File: src/rtl/serneg_ctrl.sv
// serneg_ctrl: arbitrates two requesters onto an external bit-serial
// two's-complement unit. The winner's operand is shifted out LSB first
// on ser_x after one settle cycle, and the unit's serial result on ser_y
// is collected into rsp_data.
// Optional build macro SERNEG_OVF_EN adds rsp_ovf, which flags the
// most-negative operand (its negation cannot be represented).
module serneg_ctrl #(
  parameter int unsigned FRAME = 4
) (
  input  logic             clk,
  input  logic             reset_n,
  input  logic [1:0]       req,
  input  logic [FRAME-1:0] data0,
  input  logic [FRAME-1:0] data1,
  output logic [1:0]       gnt,
  output logic             busy,
  output logic             rsp_valid,
  output logic             rsp_id,
  output logic [FRAME-1:0] rsp_data,
  output logic             ser_rst_n,
  output logic             ser_x,
`ifdef SERNEG_OVF_EN
  output logic             rsp_ovf,
`endif
  input  logic             ser_y
);

  localparam int unsigned      CW      = (FRAME > 1) ? $clog2(FRAME) : 1;
  localparam logic [CW-1:0]    LAST    = CW'(FRAME - 1);
  localparam logic [FRAME-1:0] MIN_NEG = {1'b1, {(FRAME-1){1'b0}}};

  typedef enum logic [1:0] {
    IDLE  = 2'd0,
    SHIFT = 2'd1,
    DONE  = 2'd2
  } state_t;

  state_t           state;
  logic [CW-1:0]    cnt;
  logic             settle;
  logic             last;      // last-served requester, also the current winner
  logic [FRAME-1:0] operand;
  logic [FRAME-1:0] result;
  logic [FRAME-1:0] next_result;
  logic             win_id;
  logic [FRAME-1:0] win_data;

  // Round-robin pick: a lone requester wins; on contention the one not served last wins
  always_comb begin
    win_id = 1'b0;
    if (req == 2'b11) begin
      win_id = ~last;
    end else begin
      win_id = req[1] & ~req[0];
    end
    win_data = win_id ? data1 : data0;
  end

  // Result with the bit arriving this cycle merged in, so the last bit lands directly in rsp_data
  always_comb begin
    next_result      = result;
    next_result[cnt] = ser_y;
  end

  // Control FSM with all outputs registered
  always_ff @(posedge clk or negedge reset_n) begin
    if (!reset_n) begin
      state     <= IDLE;
      cnt       <= '0;
      settle    <= 1'b0;
      last      <= 1'b1;
      operand   <= '0;
      result    <= '0;
      gnt       <= '0;
      busy      <= 1'b0;
      rsp_valid <= 1'b0;
      rsp_id    <= 1'b0;
      rsp_data  <= '0;
      ser_rst_n <= 1'b0;
      ser_x     <= 1'b0;
`ifdef SERNEG_OVF_EN
      rsp_ovf   <= 1'b0;
`endif
    end else begin
      gnt       <= '0;
      rsp_valid <= 1'b0;
      case (state)
        IDLE: begin
          ser_rst_n <= 1'b0;
          ser_x     <= 1'b0;
          if (req != '0) begin
            operand   <= win_data;
            last      <= win_id;
            gnt       <= win_id ? 2'b10 : 2'b01;
            cnt       <= '0;
            settle    <= 1'b1;
            ser_rst_n <= 1'b1;
            ser_x     <= win_data[0];
            busy      <= 1'b1;
            state     <= SHIFT;
          end
        end
        SHIFT: begin
          if (settle) begin
            // bit 0 stays on ser_x while the unit leaves frame reset
            settle <= 1'b0;
          end else begin
            result <= next_result;
            if (cnt == LAST) begin
              rsp_valid <= 1'b1;
              rsp_id    <= last;
              rsp_data  <= next_result;
              ser_rst_n <= 1'b0;
              ser_x     <= 1'b0;
`ifdef SERNEG_OVF_EN
              rsp_ovf   <= (operand == MIN_NEG);
`endif
              state     <= DONE;
            end else begin
              cnt   <= cnt + CW'(1);
              ser_x <= operand[cnt + CW'(1)];
            end
          end
        end
        DONE: begin
          busy  <= 1'b0;
          state <= IDLE;
        end
        default: begin
          busy      <= 1'b0;
          ser_rst_n <= 1'b0;
          ser_x     <= 1'b0;
          state     <= IDLE;
        end
      endcase
    end
  end

endmodule

File: config.mk
export PLATFORM = asap7
export DESIGN_NAME = serneg_ctrl
export DESIGN_NICKNAME = d
export VERILOG_FILES = /design/src/rtl/serneg_ctrl.sv
export SDC_FILE = /design/constraint.sdc
export NUM_CORES = 1
export LEC_CHECK = 0
export BUFFER_PORTS_ARGS = -buffer_cell BUFx4_ASAP7_75t_R
export CAP_MARGIN = 10
export CORE_UTILIZATION = 47
export CORNER = BC
export DETAILED_ROUTE_END_ITERATION = 10
export GPL_TIMING_DRIVEN = 0
export MAX_ROUTING_LAYER = M5
export PLACE_DENSITY = 0.74
export SLEW_MARGIN = 20
export SYNTH_ARGS = -nofsm -noshare
export SYNTH_HDL_FRONTEND = slang
export SYNTH_SLANG_ARGS = --single-unit
File: constraint.sdc
# times in ps, capacitances in fF
create_clock -name clk -period 164 [get_ports clk]
set_input_delay 32.8 -clock clk [delete_from_list [all_inputs] [get_ports clk]]
set_output_delay 32.8 -clock clk [all_outputs]
set_load 5 [all_outputs]
==> impl_metrics.json, run 1 <==
{
  "dieArea_um2": 67.47,
  "drcViolationCount": 0,
  "grt_overflow": 0,
  "dp.cells": 211,
  "synth_flop_cell": "DFFASRHQNx1",
  "yosys.area_share.simple_pct": 20.32,
  "cts-resized-gates": 0,
  "syn_area_um2": 18.15,
  "drt-total-wl_um": 295,
  "n_fill_cell": 207,
  "stdcell_count": 216,
  "m4_length_um": 21,
  "rr_startpoint": "cnt[1]",
  "crit_path_start_kind": "flop",
  "synthTopCellsByCount": "23 x DFFASRHQNx1, 16 x INVx1, 14 x AO21x1, 14 x NAND2x1, 10 x OA21x2",
  "gp_congestion": 0.5366,
  "path_max_fanout": 9,
  "intPower_w": 0.0007856,
  "core-area_um2": 36.57,
  "switchingPower_w": 0.0005149,
  "combPwrFrac_pct": 59.7,
  "cts_tree": "done",
  "synth_top_area_cell": "DFFASRHQNx1",
  "synth_xor_area_share_pct": 0,
  "io_pins": 24,
  "highest_layer": "M5",
  "grt_pass1_wl_um": 510,
  "p_per_area_nw_per_um2": 56530,
  "wl_m3_um": 151,
  "synth_cell_type_count": 31,
  "grt_usage_pct": 7.462,
  "multi_input_area_um2": 7.582,
  "seq_power_share_pct": 33.0,
  "yosysTopAreaCellShare_pct": 48.03,
  "nets": 186,
  "clk_path_buf_depth": 2,
  "synth_compound_area_share_pct": 21.45,
  "fin_skew_ps": 3.205,
  "wl_m2_um": 114,
  "dieHeight_um": 8.214,
  "cts_setup_buffers": 0,
  "hold_ws_ps": 11.03,
  "avgSynthCellArea_um2": 0.1476,
  "reg2reg_to": "rsp_data[1]",
  "cp.arrival_ps": 183,
  "yosys_warnings": 1,
  "cts.sinks": 23,
  "async_flop_share_pct": 100.0,
  "ir_drop_mv": 14.00,
  "p_leak_nw": 11.54,
  "synth_comb_area_leader": "compound AO/OA/AOI/OAI gates",
  "worst_slew_pin_slew_ps": 52.20,
  "root_buffer": "BUFx2",
  "cap_violations": 0,
  "r2r_slack_ps": 5,
  "path_clk_slew_ps": 28,
  "rsz0062_at_grt": "no",
  "endpoint_kind": "flop",
  "hold_violations": 0,
  "yosysMostFrequentCell": "DFFASRHQNx1",
  "cts_buffers": 3,
  "synth.area.top_cells": "DFFASRHQNx1 48%, AO21x1 6.7%, NAND2x1 6.7%, OA21x2 5.6%, INVx1 3.9%",
  "relSlewSlack_pct": 83.69,
  "rows": 22,
  "slew_viol_final": 0,
  "ctsHtreeMaxLevel": 1,
  "io_buffers": 22,
  "clkPwrFrac_pct": 7.3,
  "crit_type": "reg -> reg",
  "cp-startpoint": "cnt[1]",
  "cp.required_ps": 187,
  "seq_area_um2": 8.719,
  "clk_latency_ps": 35,
  "finalSetupViolCount": 0,
  "r2r_cells": 4,
  "swShare_pct": 39.59,
  "vias": 1194,
  "status": "finished clean",
  "diodes": 0,
  "avgRoutedWirePerCell_um": 1.366,
  "die_w_um": 8.214,
  "grt_max_degree": 24,
  "fmax_mhz": 6272,
  "synthAdderAreaFrac_pct": 0,
  "fin_tns_setup_ps": 0,
  "syn_inst": 123,
  "start_util_pct": 49.64,
  "yosysSeqAreaShare_pct": 48.03,
  "hold_class": "in -> async",
  "first_iter_violations": 22,
  "viasPerCell": 5.528,
  "grt_pass1_vias": 1193,
  "drive_gt1_share_pct": 38.37,
  "post-route-period-util_pct": 97.22,
  "drtAntennaViolNets": 0,
  "syn_to_final_growth_pct": 26.75,
  "min_period_ps": 159.4,
  "drt_pass1_iterations": 2,
  "synth_seq_cells": 23,
  "cts_hold_buffers": 0,
  "dp_hpwl_um": 226
}
[stage by stage]
| step | utilization [%] | total power (W) | area, um2 | setup WS [ps] |
|---|---|---|---|---|
| 2_1_floorplan | - | 0.001068 | 19.11 | 16.11 |
| 3_3_place_gp | 61.92 | 0.001205 | 22.64 | 9.668 |
| 3_5_place_dp | 61.92 | 0.001213 | 22.64 | 9.459 |
| 4_1_cts | 62.72 | 0.001306 | 22.93 | 4.367 |
| 5_1_grt | 62.92 | 0.001342 | 23.01 | 0.6200 |
| 6_report | 62.92 | 0.001301 | 23.01 | 4.552 |
[final cells by class]
| type | instances | share of cell area, % |
|---|---|---|
| buffer | 6 | 3.485 |
| clock buffer | 4 | 1.267 |
| inverter | 19 | 4.373 |
| multi-input combinational | 74 | 32.95 |
| sequential | 23 | 37.90 |
| tap | 44 | 5.577 |
| tie | 23 | 4.373 |
| timing repair buffer | 23 | 10.08 |
[kinds of logic after synthesis]
family	Yosys count
AND/OR/NAND/NOR	37
buffers and inverters	25
AO/OA/AOI/OAI	37
flip-flops	23
other	1
[layout by cell type (no fill, tap or decap)]
| master | synthesis | final |
|---|---|---|
| DFFASRHQNx1 | 23 | 23 |
| TIEHIx1 | 1 | 23 |
| BUFx4 | 0 | 22 |
| INVx1 | 16 | 16 |
| AO21x1 | 14 | 14 |
| NAND2x1 | 14 | 14 |
| OA21x2 | 10 | 10 |
| AND2x2 | 7 | 7 |
| BUFx2 | 1 | 6 |
| OA211x2 | 5 | 5 |
| OAI21x1 | 4 | 4 |
| OR3x1 | 3 | 3 |
| BUFx3 | 2 | 2 |
| OR2x2 | 2 | 2 |
| BUFx6f | 2 | 2 |
| AND4x2 | 2 | 2 |
| AND5x1 | 2 | 2 |
| INVx4 | 1 | 1 |
| INVx8 | 1 | 1 |
| INVx3 | 1 | 1 |
| AND5x2 | 1 | 1 |
| BUFx12f | 1 | 1 |
| AOI21x1 | 1 | 1 |
| AOI22x1 | 1 | 1 |
| OR2x4 | 1 | 1 |
| NOR2x1 | 1 | 1 |
| OR5x1 | 1 | 1 |
| AND4x1 | 1 | 1 |
| OR4x1 | 1 | 1 |
| OR3x4 | 1 | 1 |
| AO32x1 | 1 | 1 |
| OA31x2 | 1 | 1 |
[how the worst max path moves through the flow]
stage / depth (start not counted) / end / slack (ps)
finish: 4 / rsp_data[1] / 5
global placement: 4 / rsp_data[0] / 10
global route: 4 / result[1] / 0.6
CTS: 4 / rsp_data[1] / 4
detailed placement: 4 / rsp_data[0] / 9
floorplan: 4 / rsp_data[0] / 16
[critical path, cell delays in order (launching register included)]
cell,delay [ps]
DFFASRHQNx1,65
INVx4,14
AND5x2,34
BUFx12f,17
OA21x2,15
[power groups by stage]
stage	clock network, W	registers [W]	logic, W
3_5_place_dp	0	0.000437	0.000776
6_report	0.0000952	0.000429	0.000776
5_1_grt	0.000101	0.000436	0.000805
2_1_floorplan	0	0.000429	0.000639
4_1_cts	0.0000964	0.000430	0.000779
3_3_place_gp	0	0.000436	0.000769
[metal layers]
layer	global-route usage (%)	vias up
M7	-	-
M6	-	0
M5	1.482	0
M4	2.088	14
M3	11.63	52
M2	12.74	641
M1	-	487
[sequential cells by signal, indices dropped and copies added, names as in the netlist]
name and cells:
busy 1, cnt 2, gnt 2, last 1, operand 3, result 3
rsp_data 4, rsp_id 1, rsp_valid 1, ser_rst_n 1, ser_x 1, settle 1
state 2
No activity file was read; power rests on OpenSTA's default activity.
==> run 2: changes to the inputs <==
--- a/config.mk
+++ b/config.mk
@@ -12,7 +12,7 @@
 export DETAILED_ROUTE_END_ITERATION = 10
 export GPL_TIMING_DRIVEN = 0
 export MAX_ROUTING_LAYER = M5
-export PLACE_DENSITY = 0.74
+export PLACE_DENSITY = 0.7
 export SLEW_MARGIN = 20
 export SYNTH_ARGS = -nofsm -noshare
 export SYNTH_HDL_FRONTEND = slang
==> run 2 against run 1 <==
Cell area up 1.8%. Highest routed layer unchanged. Sequential share of layout area decreased by 0.68 points. Clock power is 38% higher. Critical path type unchanged.
==> impl_metrics.json, run 2 (same netlist as run 1, synthesis figures left out) <==
{
  "cp.required_ps": 188,
  "crit_path_start_kind": "flop",
  "grt_usage_pct": 7.759,
  "cts_tree": "done",
  "cts.sinks": 23,
  "rsz0062_at_grt": "no",
  "worst_slew_pin_slew_ps": 47.79,
  "nets": 189,
  "drcViolationCount": 0,
  "drive_gt1_share_pct": 39.43,
  "post-route-period-util_pct": 95.91,
  "first_iter_violations": 21,
  "io_buffers": 22,
  "p_per_area_nw_per_um2": 57930,
  "status": "finished clean",
  "endpoint_kind": "flop",
  "reg_top3": "rsp_data (4), operand (3), result (3)",
  "min_period_ps": 157.3,
  "hold_class": "in -> async",
  "hold_violations": 0,
  "dieHeight_um": 8.214,
  "final_core_util_pct": 64.08,
  "ctsHtreeMaxLevel": 1,
  "gp_congestion": 0.5262,
  "clk_path_buf_depth": 2,
  "diodes": 0,
  "slew_viol_final": 0,
  "io_pins": 24,
  "die_w_um": 8.214,
  "path_clk_slew_ps": 29,
  "grt_max_degree": 24,
  "dieArea_um2": 67.47,
  "dp_hpwl_um": 229.9,
  "grt_overflow": 0,
  "drt-total-wl_um": 305,
  "clk_latency_ps": 36,
  "finalSetupViolCount": 0,
  "ir_drop_mv": 15.23,
  "viasPerCell": 5.534,
  "final_cell_mix": "23 x DFFASRHQNx1, 23 x TIEHIx1, 22 x BUFx4, 16 x INVx1",
  "drt_pass1_iterations": 2,
  "fmax_mhz": 6358,
  "n_fill_cell": 201,
  "grt_pass1_wl_um": 510,
  "cap_violations": 0,
  "vias": 1212,
  "highest_layer": "M5",
  "fin_tns_setup_ps": 0,
  "rows": 22,
  "core-area_um2": 36.57,
  "wl_m3_um": 150,
  "r2r_slack_ps": 7,
  "p_leak_nw": 11.97,
  "largest_register_ffs": 4,
  "path_max_fanout": 10,
  "wl_m2_um": 116,
  "cp.arrival_ps": 181,
  "relSlewSlack_pct": 85.07,
  "drtAntennaViolNets": 0,
  "grt_pass1_vias": 1155,
  "top_register": "rsp_data",
  "start_util_pct": 49.64,
  "cts_buffers": 3,
  "root_buffer": "BUFx2",
  "syn_to_final_growth_pct": 29.08,
  "m4_length_um": 23,
  "avgRoutedWirePerCell_um": 1.393,
  "fin_skew_ps": 3.480,
  "crit_type": "reg -> reg"
}
-- run 2: cell count changes in the layout (fill, tap and decap cells not counted), sizes merged --
cell	change
BUF	+3
-- run 2: area by class of cell --
class	instances	area (um2)	share of cell area, %
Buffer	6	0.8019	3.423
Inverter	19	1.006	4.294
Tie cell	23	1.006	4.294
Sequential cell	23	8.719	37.21
Timing Repair Buffer	26	2.581	11.01
Clock buffer	4	0.4520	1.929
Multi-Input combinational cell	74	7.582	32.36
Tap cell	44	1.283	5.476
-- run 2: timing repair --
action / 4_1_cts / 5_1_grt
setup buffers: 0 / 3
hold buffers: 1 / 0
gates resized for setup: 0 / 0
setup endpoints to repair: 0 / 2
endpoints found under the hold margin: 6 / 0
-- run 2: worst paths after layout --
path	from	endpoint	cells after the start
max reg2reg	state[0]	rsp_data[2]	5
min reg2reg	rsp_data[3]	rsp_data[3]	1
max	state[0]	rsp_data[2]	5
min	reset_n	rsp_valid	2
min in group clk	ser_y	rsp_data[3]	3
max in group asynchronous	reset_n	last	2
-- run 2: metrics by stage --
stage               setup WS [ps]  hold WS [ps]  power, W  cells  cell area [um2]
finish                      6.711         8.860  0.001357    219            23.43
global route                2.111         9.835  0.001401    219            23.43
CTS                         3.053         11.19  0.001343    216            23.17
detailed placement          8.761         38.25  0.001213    211            22.64
global placement            9.572         37.96  0.001205    211            22.64
floorplan                   16.11         7.008  0.001068    145            19.11
-- run 2: where the power goes --
part	internal, W	switching (W)
Sequential	0.000362	0.0000639
Combinational	0.000407	0.000393
Clock	0.0000664	0.0000651
-- run 2: worst max-delay path: stages, from the launching register on --
cell and delay (ps):
DFFASRHQNx1 46, BUFx6f 20, INVx8 8, AND5x2 36, BUFx12f 17, OA21x2 15
-- run 2: layer usage --
layer  global-route usage, %  vias up
M1                         -      493
M2                     12.17      656
M3                     11.53       48
M4                     2.518       15
M5                     3.157        0
M6                         -        0
M7                         -        -
==> run 3: changes to the inputs <==
--- a/config.mk
+++ b/config.mk
@@ -13,6 +13,7 @@
 export GPL_TIMING_DRIVEN = 0
 export MAX_ROUTING_LAYER = M5
 export PLACE_DENSITY = 0.7
+export REMOVE_ABC_BUFFERS = 1
 export SLEW_MARGIN = 20
 export SYNTH_ARGS = -nofsm -noshare
 export SYNTH_HDL_FRONTEND = slang
==> run 3 against run 2 <==
Clock skew shrank 0.71 ps. Utilization shrank 1.6 points. Via count up 2.4%. Cell count is 1.4% lower. First-iteration DRC count grew 100%. Fmax rose by 0.46%. Global-route usage decreased by 0.42 points. Sequential cell count unchanged. Combinational power shrank 7.0%. Register-to-register slack hardly changed. Cell area is 2.4% lower. Non-clock buffer count shrank 3.
==> impl_metrics.json, run 3 (same netlist as run 1, synthesis figures left out) <==
{
  "status": "finished clean",
  "slew_viol_final": 0,
  "reg_top3": "rsp_data (4), operand (3), result (3)",
  "crit_type": "reg -> reg",
  "n_fill_cell": 198,
  "grt_pass1_wl_um": 490,
  "cts.sinks": 23,
  "critical-path-top-delay-family": "flip-flops",
  "core-area_um2": 36.57,
  "crit_path_start_kind": "flop",
  "fin_skew_ps": 2.770,
  "io_buffers": 23,
  "path_max_fanout": 11,
  "r2r_slack_ps": 7,
  "largest_register_ffs": 4,
  "cap_violations": 0,
  "dieArea_um2": 67.47,
  "top_register": "rsp_data",
  "crit_chain": "INVx4 > AND5x2 > OA21x2",
  "final_cell_mix": "23 x DFFASRHQNx1, 23 x TIEHIx1, 23 x BUFx4, 16 x INVx1",
  "grt_pass1_vias": 1112,
  "grt_overflow": 0,
  "root_buffer": "BUFx2",
  "grt_max_degree": 24,
  "slowest_stage": "DFFASRHQNx1",
  "min_period_ps": 156.6,
  "nets": 186,
  "dieHeight_um": 8.214,
  "relSlewSlack_pct": 82.89,
  "avgRoutedWirePerCell_um": 1.347,
  "die_w_um": 8.214,
  "endpoint_kind": "flop",
  "critPathBufInv": 1,
  "vias": 1241,
  "drt_pass1_iterations": 2,
  "fin_tns_setup_ps": 0,
  "p_per_area_nw_per_um2": 56130,
  "dp_hpwl_um": 212.6,
  "grt_usage_pct": 7.336,
  "multi_input_area_um2": 7.582,
  "io_pins": 24,
  "syn_to_final_growth_pct": 25.94,
  "drive_gt1_share_pct": 38.37,
  "gp_congestion": 0.5020,
  "ctsHtreeMaxLevel": 1,
  "hold_violations": 0,
  "drtAntennaViolNets": 0,
  "cp.required_ps": 188,
  "p_leak_nw": 11.30,
  "final_area_um2": 22.86,
  "diodes": 0,
  "fmax_mhz": 6387,
  "rows": 22,
  "seq_area_um2": 8.719,
  "clk_path_buf_depth": 2,
  "start_util_pct": 49.64,
  "worst_slew_pin_slew_ps": 54.76,
  "ir_drop_mv": 14.27,
  "path_clk_slew_ps": 28,
  "cts_tree": "done",
  "clk_latency_ps": 35,
  "hold_class": "in -> async",
  "critPathMaxStageDelay_ps": 65,
  "finalSetupViolCount": 0,
  "placed_cell_area_um2": 21.94,
  "final_core_util_pct": 62.52,
  "drt-total-wl_um": 291,
  "cp.arrival_ps": 181,
  "post-route-period-util_pct": 95.47,
  "rsz0062_at_grt": "no",
  "cts_buffers": 3,
  "first_iter_violations": 42,
  "drcViolationCount": 0,
  "viasPerCell": 5.745
}
[run 3: changes by cell type in the layout (fill, tap and decap cells not counted), sizes merged]
cell  change
BUF       -3
[run 3: cell type report]
cell class,instances,share of cell area [%]
sequential,23,38.14
tap,44,5.612
inverter,19,4.401
clock buffer,4,1.276
tie,23,4.401
timing repair buffer,29,13.01
multi-input combinational,74,33.16
[run 3: worst reg2reg max path, delay by kind of cell (launching register included)]
kind,cells,stage delay [ps]
AOI/OAI and AO/OA,1,23
buffers and inverters,1,15
DFF,1,65
and+or+nand+nor,1,42
[run 3: layer usage]
| metal | track usage [%] | wire, um | vias to the layer above |
|---|---|---|---|
| M4 | 1.536 | 18 | 17 |
| M7 | - | 0 | - |
| M2 | 12.47 | 113 | 678 |
| M6 | - | 0 | 0 |
| M3 | 11.01 | 145 | 59 |
| M5 | 2.642 | 13 | 0 |
| M1 | - | - | 487 |
[run 3: worst paths after layout]
path	from	end	depth (start not counted)
setup / recovery	cnt[1]	rsp_id	3
hold / removal	reset_n	rsp_data[1]	2
setup reg to reg	cnt[1]	rsp_id	3
hold reg to reg	rsp_data[3]	rsp_data[3]	1
max in group asynchronous	reset_n	last	2
min in group clk	ser_y	rsp_data[3]	3
[run 3: repair_timing]
| action | 4_1_cts | 5_1_grt |
|---|---|---|
| setup endpoints to repair | 12 | 0 |
| hold endpoints to repair | 0 | 3 |
| hold buffers | 0 | 1 |
| resized for setup | 0 | 0 |
| setup buffers | 5 | 0 |
[run 3: report_power, final]
group	switching (W)	internal [W]
clock network	0.0000622	0.0000328
logic	0.000365	0.000379
registers	0.0000824	0.000362
total	0.000509	0.000774
[run 3: stage by stage]
step / worst slack (ps) / instances / total power (W) / hold slack, ps
after floorplan: -7.779 / 139 / 0.001011 / 7.008
after global placement: -20.16 / 206 / 0.001148 / 37.87
after detailed placement: -20.50 / 206 / 0.001153 / 38.44
after CTS: 7.638 / 215 / 0.001286 / 0.1891
after global routing: 4.022 / 216 / 0.001325 / 11.35
final: 7.432 / 216 / 0.001283 / 11.79
